File: config.mk
export PLATFORM = ihp-sg13g2
export DESIGN_NAME = button_debouncer
export DESIGN_NICKNAME = d
export VERILOG_FILES = /design/src/rtl/button_debouncer.sv
export SDC_FILE = /design/constraint.sdc
export NUM_CORES = 1
export LEC_CHECK = 0
export ABC_CLOCK_PERIOD_IN_PS = 1900
export BUFFER_PORTS_ARGS = -buffer_cell sg13g2_buf_2
export CAP_MARGIN = 20
export CORE_MARGIN = 20
export CORE_UTILIZATION = 35
export CTS_BUF_LIST = sg13g2_buf_4
export CTS_CLUSTER_DIAMETER = 100
export CTS_CLUSTER_SIZE = 4
export DETAILED_ROUTE_END_ITERATION = 7
export GPL_ROUTABILITY_DRIVEN = 0
export PLACE_DENSITY = 0.53
export SYNTH_ARGS = -nofsm -noshare
export SYNTH_HDL_FRONTEND = slang
export SYNTH_SLANG_ARGS = --single-unit
File: constraint.sdc
create_clock -name clock -period 1.9 [get_ports clock]
set_clock_uncertainty 0.05 [all_clocks]
set_input_delay 0.095 -clock clock [delete_from_list [all_inputs] [get_ports clock]]
set_output_delay 0.095 -clock clock [all_outputs]
set_load 0.03 [all_outputs]
File: src/rtl/button_debouncer.sv
// Debounces a raw push-button level: synchronises the pin, then only flips the
// clean output after the new level has been seen for STABLE_CYCLES samples.
module button_debouncer #(
   parameter int SYNC_STAGES   = 2,
   parameter int STABLE_CYCLES = 500,
   parameter int CNT_WIDTH     = 16,
   parameter int GLITCH_WIDTH  = 8
) (
   input  logic                    clock,
   input  logic                    reset,
   input  logic                    raw_in,
   output logic                    debounced,
   output logic                    busy,
   output logic [GLITCH_WIDTH-1:0] glitch_count
);

   localparam logic [CNT_WIDTH-1:0] LAST_COUNT = CNT_WIDTH'(STABLE_CYCLES - 1);
   localparam logic [CNT_WIDTH-1:0] CNT_ONE    = CNT_WIDTH'(1);
   localparam logic [CNT_WIDTH-1:0] CNT_ZERO   = CNT_WIDTH'(0);

   typedef enum logic [1:0] {
      IDLE_LOW  = 2'b00,
      WAIT_HIGH = 2'b01,
      IDLE_HIGH = 2'b10,
      WAIT_LOW  = 2'b11
   } state_t;

   state_t                 state_r;
   logic [SYNC_STAGES-1:0] sync_r;
   logic [CNT_WIDTH-1:0]   count_r;
   logic                   sync_s;

   function automatic logic [GLITCH_WIDTH-1:0] sat_inc(input logic [GLITCH_WIDTH-1:0] value);
      logic [GLITCH_WIDTH-1:0] result;
      if (&value) begin
         result = value;
      end else begin
         result = value + GLITCH_WIDTH'(1);
      end
      return result;
   endfunction

   assign sync_s = sync_r[SYNC_STAGES-1];

   // Metastability chain; only its last stage feeds the FSM.
   always_ff @(posedge clock or negedge reset) begin
      if (!reset) begin
         sync_r <= '0;
      end else begin
         sync_r <= {sync_r[SYNC_STAGES-2:0], raw_in};
      end
   end

   // Qualification FSM; busy and debounced are registered alongside the state.
   always_ff @(posedge clock or negedge reset) begin
      if (!reset) begin
         state_r      <= IDLE_LOW;
         count_r      <= CNT_ZERO;
         debounced    <= 1'b0;
         busy         <= 1'b0;
         glitch_count <= '0;
      end else begin
         case (state_r)
            IDLE_LOW: begin
               if (sync_s) begin
                  state_r <= WAIT_HIGH;
                  count_r <= CNT_ONE;
                  busy    <= 1'b1;
               end else begin
                  count_r <= CNT_ZERO;
                  busy    <= 1'b0;
               end
            end
            WAIT_HIGH: begin
               if (!sync_s) begin
                  state_r      <= IDLE_LOW;
                  count_r      <= CNT_ZERO;
                  busy         <= 1'b0;
                  glitch_count <= sat_inc(glitch_count);
               end else if (count_r == LAST_COUNT) begin
                  state_r   <= IDLE_HIGH;
                  count_r   <= CNT_ZERO;
                  busy      <= 1'b0;
                  debounced <= 1'b1;
               end else begin
                  count_r <= count_r + CNT_ONE;
               end
            end
            IDLE_HIGH: begin
               if (!sync_s) begin
                  state_r <= WAIT_LOW;
                  count_r <= CNT_ONE;
                  busy    <= 1'b1;
               end else begin
                  count_r <= CNT_ZERO;
                  busy    <= 1'b0;
               end
            end
            WAIT_LOW: begin
               // Any reversion throws away the partial count; no credit is kept.
               if (sync_s) begin
                  state_r      <= IDLE_HIGH;
                  count_r      <= CNT_ZERO;
                  busy         <= 1'b0;
                  glitch_count <= sat_inc(glitch_count);
               end else if (count_r == LAST_COUNT) begin
                  state_r   <= IDLE_LOW;
                  count_r   <= CNT_ZERO;
                  busy      <= 1'b0;
                  debounced <= 1'b0;
               end else begin
                  count_r <= count_r + CNT_ONE;
               end
            end
            default: begin
               state_r   <= IDLE_LOW;
               count_r   <= CNT_ZERO;
               busy      <= 1'b0;
               debounced <= 1'b0;
            end
         endcase
      end
   end

endmodule

==> results of run 1 <==
cell type report:
cell class,count,area [sq um],area share (%)
repair buffers,18,161.5,5.619
multi-input cells,101,1058,36.81
inverters,8,43.55,1.515
clock inverters,2,10.89,0.3788
flip-flops and latches,30,1470,51.14
clock buffers,9,130.6,4.545
cell families after synthesis:
group | synth area share, %
AO/OA/AOI/OAI | 5.277
multiplexers | 2.111
XOR/XNOR | 10.13
AND/OR/NAND/NOR | 23.50
flip-flops | 57.00
buffers and inverters | 1.970
synthesized netlist by cell type, drive strengths merged:
| cell type | count |
|---|---|
| dfrbpq | 30 |
| nor2 | 17 |
| nand2 | 12 |
| xnor2 | 10 |
| a21oi | 8 |
| inv | 8 |
| nand3 | 8 |
| xor2 | 8 |
| nor3 | 6 |
| nor4 | 6 |
| nand4 | 5 |
| and4 | 3 |
| mux2 | 3 |
| o21ai | 3 |
| a21o | 2 |
| and2 | 2 |
| nand2b | 2 |
| a22oi | 1 |
| buf | 1 |
| nand3b | 1 |
| nor2b | 1 |
| or2 | 1 |
| or3 | 1 |
| or4 | 1 |
routing by layer:
layer	vias up	routed length (um)	GRT usage, %
Metal3	12	1699	6.260
Metal1	560	-	-
Metal5	-	0	0
Metal4	0	37	0
Metal2	454	1961	8.450
critical path, stage by stage (launching register included):
cell and delay [ns]:
dfrbpq_1 0.22, nand4_1 0.32, or4_1 0.28, or3_1 0.15
a21oi_1 0.07
power breakdown:
group / total [mW] / internal [mW] / switching, mW
combinational: 0.173 / 0.0633 / 0.110
clock: 0.322 / 0.176 / 0.146
sequential: 0.967 / 0.934 / 0.0328
total: 1.46 / 1.17 / 0.288
worst paths after layout:
check                                   to        from  cells past startpoint  slack (ns)
setup / recovery               count_r[15]  count_r[2]                      4        0.68
hold / removal             glitch_count[3]       reset                      1        0.03
setup reg to reg               count_r[15]  count_r[2]                      4        0.68
hold reg to reg                  sync_r[1]   sync_r[0]                      0        0.15
max in group asynchronous       count_r[5]       reset                      3        1.27
min in group clock               sync_r[1]   sync_r[0]                      0        0.15
flip-flops by register name, summed over array words and instances (netlist names):
name and cells:
count_r 16, glitch_count 8, state_r 2, sync_r 2, busy 1, debounced 1
what timing repair did:
| action | CTS | global route |
|---|---|---|
| hold buffers | 1 | 0 |
| hold endpoints to repair | 1 | 0 |
| setup endpoints to repair | 0 | 0 |
==> results.md, run 1 <==
* Area fraction of the dominant cell type after synthesis at 57.00%
* Detailed Route Iter0 Violations at 57
* Worst-Skew Late Latency at 0.21 ns
* Fin. Hold Viols at 0
* Diode count at 0
* CTS H-tree depth at 3
* Row count at 21
* Initial Utilization at 38.01%
* Max Freq at 0.8222 GHz
* Final worst slack at 0.6837 ns
* Final Max Tran Viols at 0
* CTS tree: built
* Class of the worst hold path: input port to async pin
* Max-fanout violation count at 0
* CORE AREA at 0.006782 sq mm
* Final setup fails at 0
* Grt total ovfl at 0
* # Taps at 0
* Clock sink total at 30
* Post-cts resize count at 0
* DRC at 0
* Drt via density at 6.107
* Placed cell count at 156
* Worst slew pin tran at 0.3200 ns
* Most frequent cells in the layout: dfrbpq_1, nor2_1, nand2_1, buf_2
* Leak at 252.0 nW
* Mapped Avg Cell Area at 18.42 sq um
* Pin count of the biggest net entering global routing at 9
* Avg WL per Cell at 22.01 um
* Hpwl dp at 2821 um
* Die area at 0.01583 sq mm
* Antenna viol nets, final at 0
* Synth unique cells at 25
* Startpoint Class: flip-flop
* Reg clk slew, reported paths at 0.04 ns
* PD cells at 508.8 mW/mm^2
* GR Util All Layers at 3.614%
* Sequential area share after synthesis at 57.00%
* RSZ-0062 raised after global routing: false
* Max Cap Violations at 0
* Root buffer cell: buf_4
* Via count at 1,026
* Total Power at 1.462 mW
* First-pass GRT wire length at 6148 um
* Most common cell after layout, fill and taps aside: dfrbpq_1
* Nets at 171
* Die width at 125.8 um
* Finished Layout Cells at 168
* Vias in the first global route at 1,078
* Synthesized netlist net count at 143
* Layout area overhead at 11.47%
* Hold slack at 0.02575 ns
* Synth Warn # at 1
* Routed WL at 3697 um
* Ratio of cells with drive above 1 in the final layout at 13.10%
* Syn Inst Count at 140
* Final Util at 42.38%
* Synth area leader: dfrbpq_1
* DP Area at 0.002716 sq mm
* DR pass1 iterations at 4
* Filler Cell Count at 427
* Area contributors post-synth: dfrbpq_1, xnor2_1, nor2_1, xor2_1, nand2_1
* Clock tree buffer depth at 2
* Period utilization at 64.02%
* Crit path time final at 1.216 ns
* Slew HR at 87.24%
* Num CTS Buffers at 9
* WS Path Type: flip-flop to flip-flop
* Mapped cell area at 0.002578 sq mm
* Post-synthesis register bit count at 30
* Status: finished, final reports clean
* Port Buffers at 12
* Fin Setup TNS at 0 ns
* # Post-CTS Setup Buffers at 0
* Arr. time, crit path at 1.25 ns
* CP Data Required Time at 1.94 ns
* Max FO, Critical Path at 6
* Initial antenna violation count at 0
* I/O Pins at 13
* Pre-CTS setup slack at 0.6904 ns
* Crit end category: flip-flop
* Post-layout instance area at 0.002874 sq mm
* Maximum VDD drop at 2.623 mV
* Die H at 125.8 um
No activity file was read; power rests on OpenSTA's default activity.
==> run 2, diff against run 1 <==
--- a/config.mk
+++ b/config.mk
@@ -5,7 +5,7 @@
 export SDC_FILE = /design/constraint.sdc
 export NUM_CORES = 1
 export LEC_CHECK = 0
-export ABC_CLOCK_PERIOD_IN_PS = 1900
+export ABC_CLOCK_PERIOD_IN_PS = 1000
 export BUFFER_PORTS_ARGS = -buffer_cell sg13g2_buf_2
 export CAP_MARGIN = 20
 export CORE_MARGIN = 20
@@ -15,7 +15,7 @@
 export CTS_CLUSTER_SIZE = 4
 export DETAILED_ROUTE_END_ITERATION = 7
 export GPL_ROUTABILITY_DRIVEN = 0
-export PLACE_DENSITY = 0.53
+export PLACE_DENSITY = 0.55
 export SYNTH_ARGS = -nofsm -noshare
 export SYNTH_HDL_FRONTEND = slang
 export SYNTH_SLANG_ARGS = --single-unit
==> constraint.sdc (replaced) <==
create_clock -name clock -period 1 [get_ports clock]
set_clock_uncertainty 0.05 [all_clocks]
set_input_delay 0.05 -clock clock [delete_from_list [all_inputs] [get_ports clock]]
set_output_delay 0.05 -clock clock [all_outputs]
set_load 0.03 [all_outputs]
==> run 2 against run 1 <==
Net effect:
- the run now ends with negative setup slack unresolved
- hold slack better by 0.11 ns
- clock power up 100%
- global-route usage up 0.78 points
- non-clock buffer count up 54
- combinational power up 150%
- total power up 100%
- cell area up 22%
- cell count up 35%
- critical endpoint is now state_r[1]
- largest cell class unchanged
==> results.md, run 2 (synthesis results as in run 1) <==
* Int Power at 2.310 mW (was 1.174 mW)
* Max FO, Critical Path at 3 (was 6)
* I/O Pins at 13 (unchanged)
* First-pass GRT wire length at 7560 um (was 6148 um)
* Seq pwr share at 62.8% (was 66.1%)
* Via count at 1,257 (was 1,026)
* Slew HR at 90.38% (was 87.24%)
* Logic pwr share at 14.7% (was 11.8%)
* Final setup fails at 4 (was 0)
* Most frequent cells in the layout: buf_1, buf_2, dfrbpq_2 (was dfrbpq_1, nor2_1, nand2_1, buf_2)
* Max-fanout violation count at 0 (unchanged)
* CTS tree: built (unchanged)
* Metal2 Wirelength at 2512 um (was 1961 um)
* Post-layout instance area at 0.003520 sq mm (was 0.002874 sq mm)
* GR Util All Layers at 4.393% (was 3.614%)
* Pin count of the biggest net entering global routing at 9 (unchanged)
* Arr. time, crit path at 1.09 ns (was 1.25 ns)
* Root buffer cell: buf_4 (unchanged)
* Num CTS Buffers at 9 (unchanged)
* Max Freq at 0.9698 GHz (was 0.8222 GHz)
* Die area at 0.01583 sq mm (unchanged)
* Psw at 622.7 uW (was 288.5 uW)
* RSZ-0062 raised after global routing: true (was false)
* Drt via density at 5.537 (was 6.107)
* Clk pwr share at 22.4% (was 22.0%)
* Metal4 wire len at 71 um (was 37 um)
* CORE AREA at 0.006782 sq mm (unchanged)
* Nets at 225 (was 171)
* Die width at 125.8 um (unchanged)
* WS Path Type: flip-flop to flip-flop (unchanged)
* Avg WL per Cell at 20.52 um (was 22.01 um)
* Routed WL at 4659 um (was 3697 um)
* Hpwl dp at 3363 um (was 2821 um)
* Crit end category: flip-flop (unchanged)
* Antenna viol nets, final at 0 (unchanged)
* Status: complete, but fails checks (was finished, final reports clean)
* Final worst slack at -0.03114 ns (was 0.6837 ns)
* Worst slew pin tran at 0.2412 ns (was 0.3200 ns)
* Grt total ovfl at 0 (unchanged)
* Period utilization at 103.1% (was 64.02%)
* Total Power at 2.933 mW (was 1.462 mW)
* Crit path time final at 1.031 ns (was 1.216 ns)
* CTS H-tree depth at 3 (unchanged)
* Port Buffers at 12 (unchanged)
* Reg with most FFs: count_r (unchanged)
* Max reg flops at 16 (unchanged)
* Failing checks: negative setup slack
* Metal3 WL post-DR at 2075 um (was 1699 um)
* Startpoint Class: flip-flop (unchanged)
* Maximum VDD drop at 3.699 mV (was 2.623 mV)
* Vias in the first global route at 1,302 (was 1,078)
* CP Data Required Time at 1.05 ns (was 1.94 ns)
* DRC at 0 (unchanged)
* Final Util at 51.90% (was 42.38%)
* Detailed Route Iter0 Violations at 42 (was 57)
* Fin. Hold Viols at 0 (unchanged)
* Fin Setup TNS at -0.06278 ns (was 0 ns)
* Initial antenna violation count at 0 (unchanged)
* Most common cell after layout, fill and taps aside: buf_1 (was dfrbpq_1)
* Reg clk slew, reported paths at 0.04 ns (about the same)
* Final Max Tran Viols at 0 (unchanged)
* Clock sink total at 30 (unchanged)
* Class of the worst hold path: flip-flop to flip-flop (was input port to async pin)
* Largest regs: count_r: 16 flops, glitch_count: 8 flops (unchanged)
* Filler Cell Count at 383 (was 427)
* # Taps at 0 (unchanged)
* DP Area at 0.003034 sq mm (was 0.002716 sq mm)
* Diode count at 0 (unchanged)
* Die H at 125.8 um (unchanged)
* Worst-Skew Late Latency at 0.22 ns (was 0.21 ns)
* Ratio of cells with drive above 1 in the final layout at 31.72% (was 13.10%)
* Clock tree buffer depth at 2 (unchanged)
* Initial Utilization at 38.01% (unchanged)
* Leak at 223.6 nW (was 252.0 nW)
* DR pass1 iterations at 4 (unchanged)
* Net Sw Frac at 21.23% (was 19.73%)
* PD cells at 833.4 mW/mm^2 (was 508.8 mW/mm^2)
* Row count at 21 (unchanged)
* Max Cap Violations at 0 (unchanged)
* Layout area overhead at 36.52% (was 11.47%)
* Worst R2R Setup Slack at -0.03 ns (was 0.68 ns)
==> run 2: changes by cell type in the layout (fill, tap and decap cells not counted), moves of 4 or more <==
cell and delta:
nor4_1 -5, buf_1 +39, nor3_2 +4, buf_2 +9, nor4_2 +5, inv_1 +5
nor3_1 -4, dfrbpq_1 -18, dfrbpq_2 +18
==> run 2: what timing repair did <==
item / in CTS / in global routing
setup buffers: 6 / 11
endpoints found under the setup margin: 13 / 24
hold buffers: 2 / 0
hold endpoints to repair: 3 / 0
pin swaps: 9 / 20
resized for setup: 12 / 21
==> run 2: critical path: stages (launching register included) <==
cell and delay [ns]:
dfrbpq_2 0.19, buf_2 0.08, and4_1 0.18, nand3_1 0.11, nor3_2 0.13, mux2_1 0.18
==> run 2: area by class of cell <==
| type | instances | area (sq um) | area share (%) |
|---|---|---|---|
| inverters | 8 | 43.55 | 1.237 |
| repair buffers | 72 | 633.2 | 17.99 |
| clock inverters | 7 | 38.10 | 1.082 |
| flip-flops and latches | 30 | 1502 | 42.68 |
| clock buffers | 9 | 130.6 | 3.711 |
| multi-input cells | 101 | 1172 | 33.30 |
==> run 2: worst paths after layout <==
kind / from / endpoint / depth (start not counted)
worst max-delay path: count_r[6] / state_r[1] / 5
worst min-delay path: sync_r[0] / sync_r[1] / 0
worst max register to register: count_r[6] / state_r[1] / 5
worst min register to register: sync_r[0] / sync_r[1] / 0
max in group asynchronous: reset / count_r[2] / 3
min in group asynchronous: reset / glitch_count[7] / 2
==> run 2: metrics by stage <==
| stage | hold slack (ns) | instances | worst slack [ns] |
|---|---|---|---|
| 6_report | 0.1403 | 227 | -0.03114 |
| 5_1_grt | 0.1435 | 227 | -0.1060 |
| 4_1_cts | 0.1424 | 216 | -0.03896 |
| 3_5_place_dp | 0.09190 | 192 | -0.06167 |
| 3_3_place_gp | 0.09256 | 192 | -0.08496 |
| 2_1_floorplan | 0.03223 | 140 | -0.06660 |
==> run 2: per-layer routing <==
| metal | vias up | part of all wire, % | global-route usage [%] |
|---|---|---|---|
| Metal1 | 682 | - | - |
| Metal2 | 561 | 54 | 10.51 |
| Metal3 | 14 | 45 | 7.431 |
| Metal4 | 0 | 1.5 | 0 |
| Metal5 | - | 0 | 0 |
==> run 2: power by group through the flow <==
stage,logic (mW),registers (mW),clock network (mW)
floorplan,0.109,1.96,0
global placement,0.399,1.85,0
detailed placement,0.403,1.86,0
CTS,0.418,1.84,0.676
global route,0.468,1.85,0.728
finish,0.432,1.84,0.658
==> run 3, diff against run 2 <==
--- a/config.mk
+++ b/config.mk
@@ -5,7 +5,7 @@
 export SDC_FILE = /design/constraint.sdc
 export NUM_CORES = 1
 export LEC_CHECK = 0
-export ABC_CLOCK_PERIOD_IN_PS = 1000
+export ABC_CLOCK_PERIOD_IN_PS = 1100
 export BUFFER_PORTS_ARGS = -buffer_cell sg13g2_buf_2
 export CAP_MARGIN = 20
 export CORE_MARGIN = 20
@@ -15,7 +15,7 @@
 export CTS_CLUSTER_SIZE = 4
 export DETAILED_ROUTE_END_ITERATION = 7
 export GPL_ROUTABILITY_DRIVEN = 0
-export PLACE_DENSITY = 0.55
+export PLACE_DENSITY = 0.53
 export SYNTH_ARGS = -nofsm -noshare
 export SYNTH_HDL_FRONTEND = slang
 export SYNTH_SLANG_ARGS = --single-unit
==> constraint.sdc (replaced) <==
create_clock -name clock -period 1.1 [get_ports clock]
set_clock_uncertainty 0.05 [all_clocks]
set_input_delay 0.055 -clock clock [delete_from_list [all_inputs] [get_ports clock]]
set_output_delay 0.055 -clock clock [all_outputs]
set_load 0.03 [all_outputs]
==> run 3 against run 2 <==
Net effect:
- the run now ends clean
- register-to-register slack improved by 0.08 ns
- hold slack got worse by 0.12 ns
- via count fell by 12%
- total power down 13%
- sequential power fell by 9.8%
- core utilization is 6.6 points lower
==> results.md, run 3 (synthesis results as in run 1) <==
* WS Path Type: flip-flop to flip-flop (unchanged)
* Worst setup path start: count_r[6] (unchanged)
* Arr. time, crit path at 1.09 ns (about the same)
* First-pass GRT wire length at 6444 um (was 7560 um)
* DR pass1 iterations at 4 (unchanged)
* Maximum VDD drop at 5.903 mV (was 3.699 mV)
* Row count at 21 (unchanged)
* Period utilization at 95.42% (was 103.1%)
* CTS tree: built (unchanged)
* Worst R2R Setup Slack at 0.05 ns (was -0.03 ns)
* Clock tree buffer depth at 2 (unchanged)
* Die H at 125.8 um (unchanged)
* Num CTS Buffers at 9 (unchanged)
* Initial Utilization at 38.01% (unchanged)
* Crit path time final at 1.050 ns (was 1.031 ns)
* CTS H-tree depth at 3 (unchanged)
* Reg clk slew, reported paths at 0.04 ns (about the same)
* Crit end category: flip-flop (unchanged)
* Antenna viol nets, final at 0 (unchanged)
* Layout area overhead at 19.07% (was 36.52%)
* Hpwl dp at 3131 um (was 3363 um)
* Max reg flops at 16 (unchanged)
* Via count at 1,106 (was 1,257)
* DP Area at 0.002858 sq mm (was 0.003034 sq mm)
* Diode count at 0 (unchanged)
* Final Max Tran Viols at 0 (unchanged)
* Initial antenna violation count at 0 (unchanged)
* Ratio of cells with drive above 1 in the final layout at 18.18% (was 31.72%)
* Final setup fails at 0 (was 4)
* I/O Pins at 13 (unchanged)
* Most common cell after layout, fill and taps aside: dfrbpq_1 (was buf_1)
* Finished Layout Cells at 187 (was 227)
* Critical Path Sink: count_r[15] (was state_r[1])
* Die width at 125.8 um (unchanged)
* Vias in the first global route at 1,148 (was 1,302)
* Net Sw Frac at 20.19% (was 21.23%)
* Seq pwr share at 64.6% (was 62.8%)
* Status: finished, final reports clean (was complete, but fails checks)
* Avg WL per Cell at 21.66 um (was 20.52 um)
* Pin count of the biggest net entering global routing at 9 (unchanged)
* Grt total ovfl at 0 (unchanged)
* Fin Setup TNS at 0 ns (was -0.06278 ns)
* Final Util at 45.26% (was 51.90%)
* Fin. Hold Viols at 0 (unchanged)
* FF-to-FF Start: count_r[6] (unchanged)
* Drt via density at 5.914 (was 5.537)
* Leak at 241.7 nW (was 223.6 nW)
* Placed cell count at 173 (was 192)
* Post-layout instance area at 0.003070 sq mm (was 0.003520 sq mm)
* Psw at 518.1 uW (was 622.7 uW)
* PD cells at 836.0 mW/mm^2 (was 833.4 mW/mm^2)
* Class of the worst hold path: input port to async pin (was flip-flop to flip-flop)
* Max Freq at 0.9527 GHz (was 0.9698 GHz)
* DRC at 0 (unchanged)
* Worst-Skew Late Latency at 0.22 ns (about the same)
* Detailed Route Iter0 Violations at 30 (was 42)
* Port Buffers at 12 (unchanged)
* Max Cap Violations at 0 (unchanged)
* CP Data Required Time at 1.14 ns (was 1.05 ns)
* Startpoint Class: flip-flop (unchanged)
* Max FO, Critical Path at 5 (was 3)
* Largest regs: count_r: 16 flops, glitch_count: 8 flops (unchanged)
* Root buffer cell: buf_4 (unchanged)
* Clock sink total at 30 (unchanged)
* Reg with most FFs: count_r (unchanged)
* Worst slew pin tran at 0.2225 ns (was 0.2412 ns)
* # Taps at 0 (unchanged)
* Slew HR at 91.13% (was 90.38%)
* Worst R2R End: count_r[15] (was state_r[1])
* Die area at 0.01583 sq mm (unchanged)
* Nets at 190 (was 225)
* CORE AREA at 0.006782 sq mm (unchanged)
* Most frequent cells in the layout: dfrbpq_1, buf_1, nor2_1 (was buf_1, buf_2, dfrbpq_2)
* R2R depth at 5 (unchanged)
* Routed WL at 4051 um (was 4659 um)
* Int Power at 2.048 mW (was 2.310 mW)
* GR Util All Layers at 3.756% (was 4.393%)
* Logic pwr share at 13.7% (was 14.7%)
* Max-fanout violation count at 0 (unchanged)
* RSZ-0062 raised after global routing: false (was true)
* Clk pwr share at 21.7% (was 22.4%)
run 3: worst min path at each step:
stage / to / slack, ns
floorplan: sync_r[0] / 0.04
global placement: sync_r[0] / 0.1
detailed placement: sync_r[0] / 0.1
CTS: glitch_count[3] / 0.007
global route: glitch_count[3] / 0.005
finish: glitch_count[3] / 0.02
run 3: metal layers:
layer	share of wire, %	track usage (%)	wire length [um]
Metal3	43	6.260	1754
Metal4	1.4	0	55
Metal2	55	9.107	2232
Metal5	0.20	0	8
run 3: area by class of cell:
class                           count  area [sq um]
Clock inverter                      2         10.89
Clock buffer                        9         130.6
Fill cell                         416          3712
Timing Repair Buffer               37         308.4
Sequential cell                    30          1477
Multi-Input combinational cell    101          1100
Inverter                            8         43.55
run 3: through the flow:
stage	setup WS, ns	hold slack, ns	total power [mW]
after CTS	0.01657	0.006970	2.595
after global placement	-0.009072	0.09697	2.016
final	0.05035	0.01590	2.567
after global routing	0.003954	0.004710	2.662
after detailed placement	-0.01519	0.09843	2.024
after floorplan	0.003264	0.03723	1.868
run 3: power by group through the flow:
stage / clock network, mW / registers [mW] / logic (mW)
3_5_place_dp: 0 / 1.67 / 0.352
4_1_cts: 0.582 / 1.66 / 0.357
3_3_place_gp: 0 / 1.67 / 0.347
2_1_floorplan: 0 / 1.77 / 0.0980
6_report: 0.556 / 1.66 / 0.353
5_1_grt: 0.621 / 1.66 / 0.379
run 3: critical path, cell delays in order, from the launching register on:
cell	delay, ns
dfrbpq_1	0.20
nand4_1	0.12
buf_4	0.11
or4_1	0.22
or3_1	0.16
a21oi_1	0.07
run 3: repair_timing:
action | in CTS | in global routing
hold buffers | 1 | 0
endpoints found under the setup margin | 3 | 8
gates resized for setup | 2 | 8
pin swaps | 0 | 1
setup buffers | 0 | 2
endpoints found under the hold margin | 1 | 0
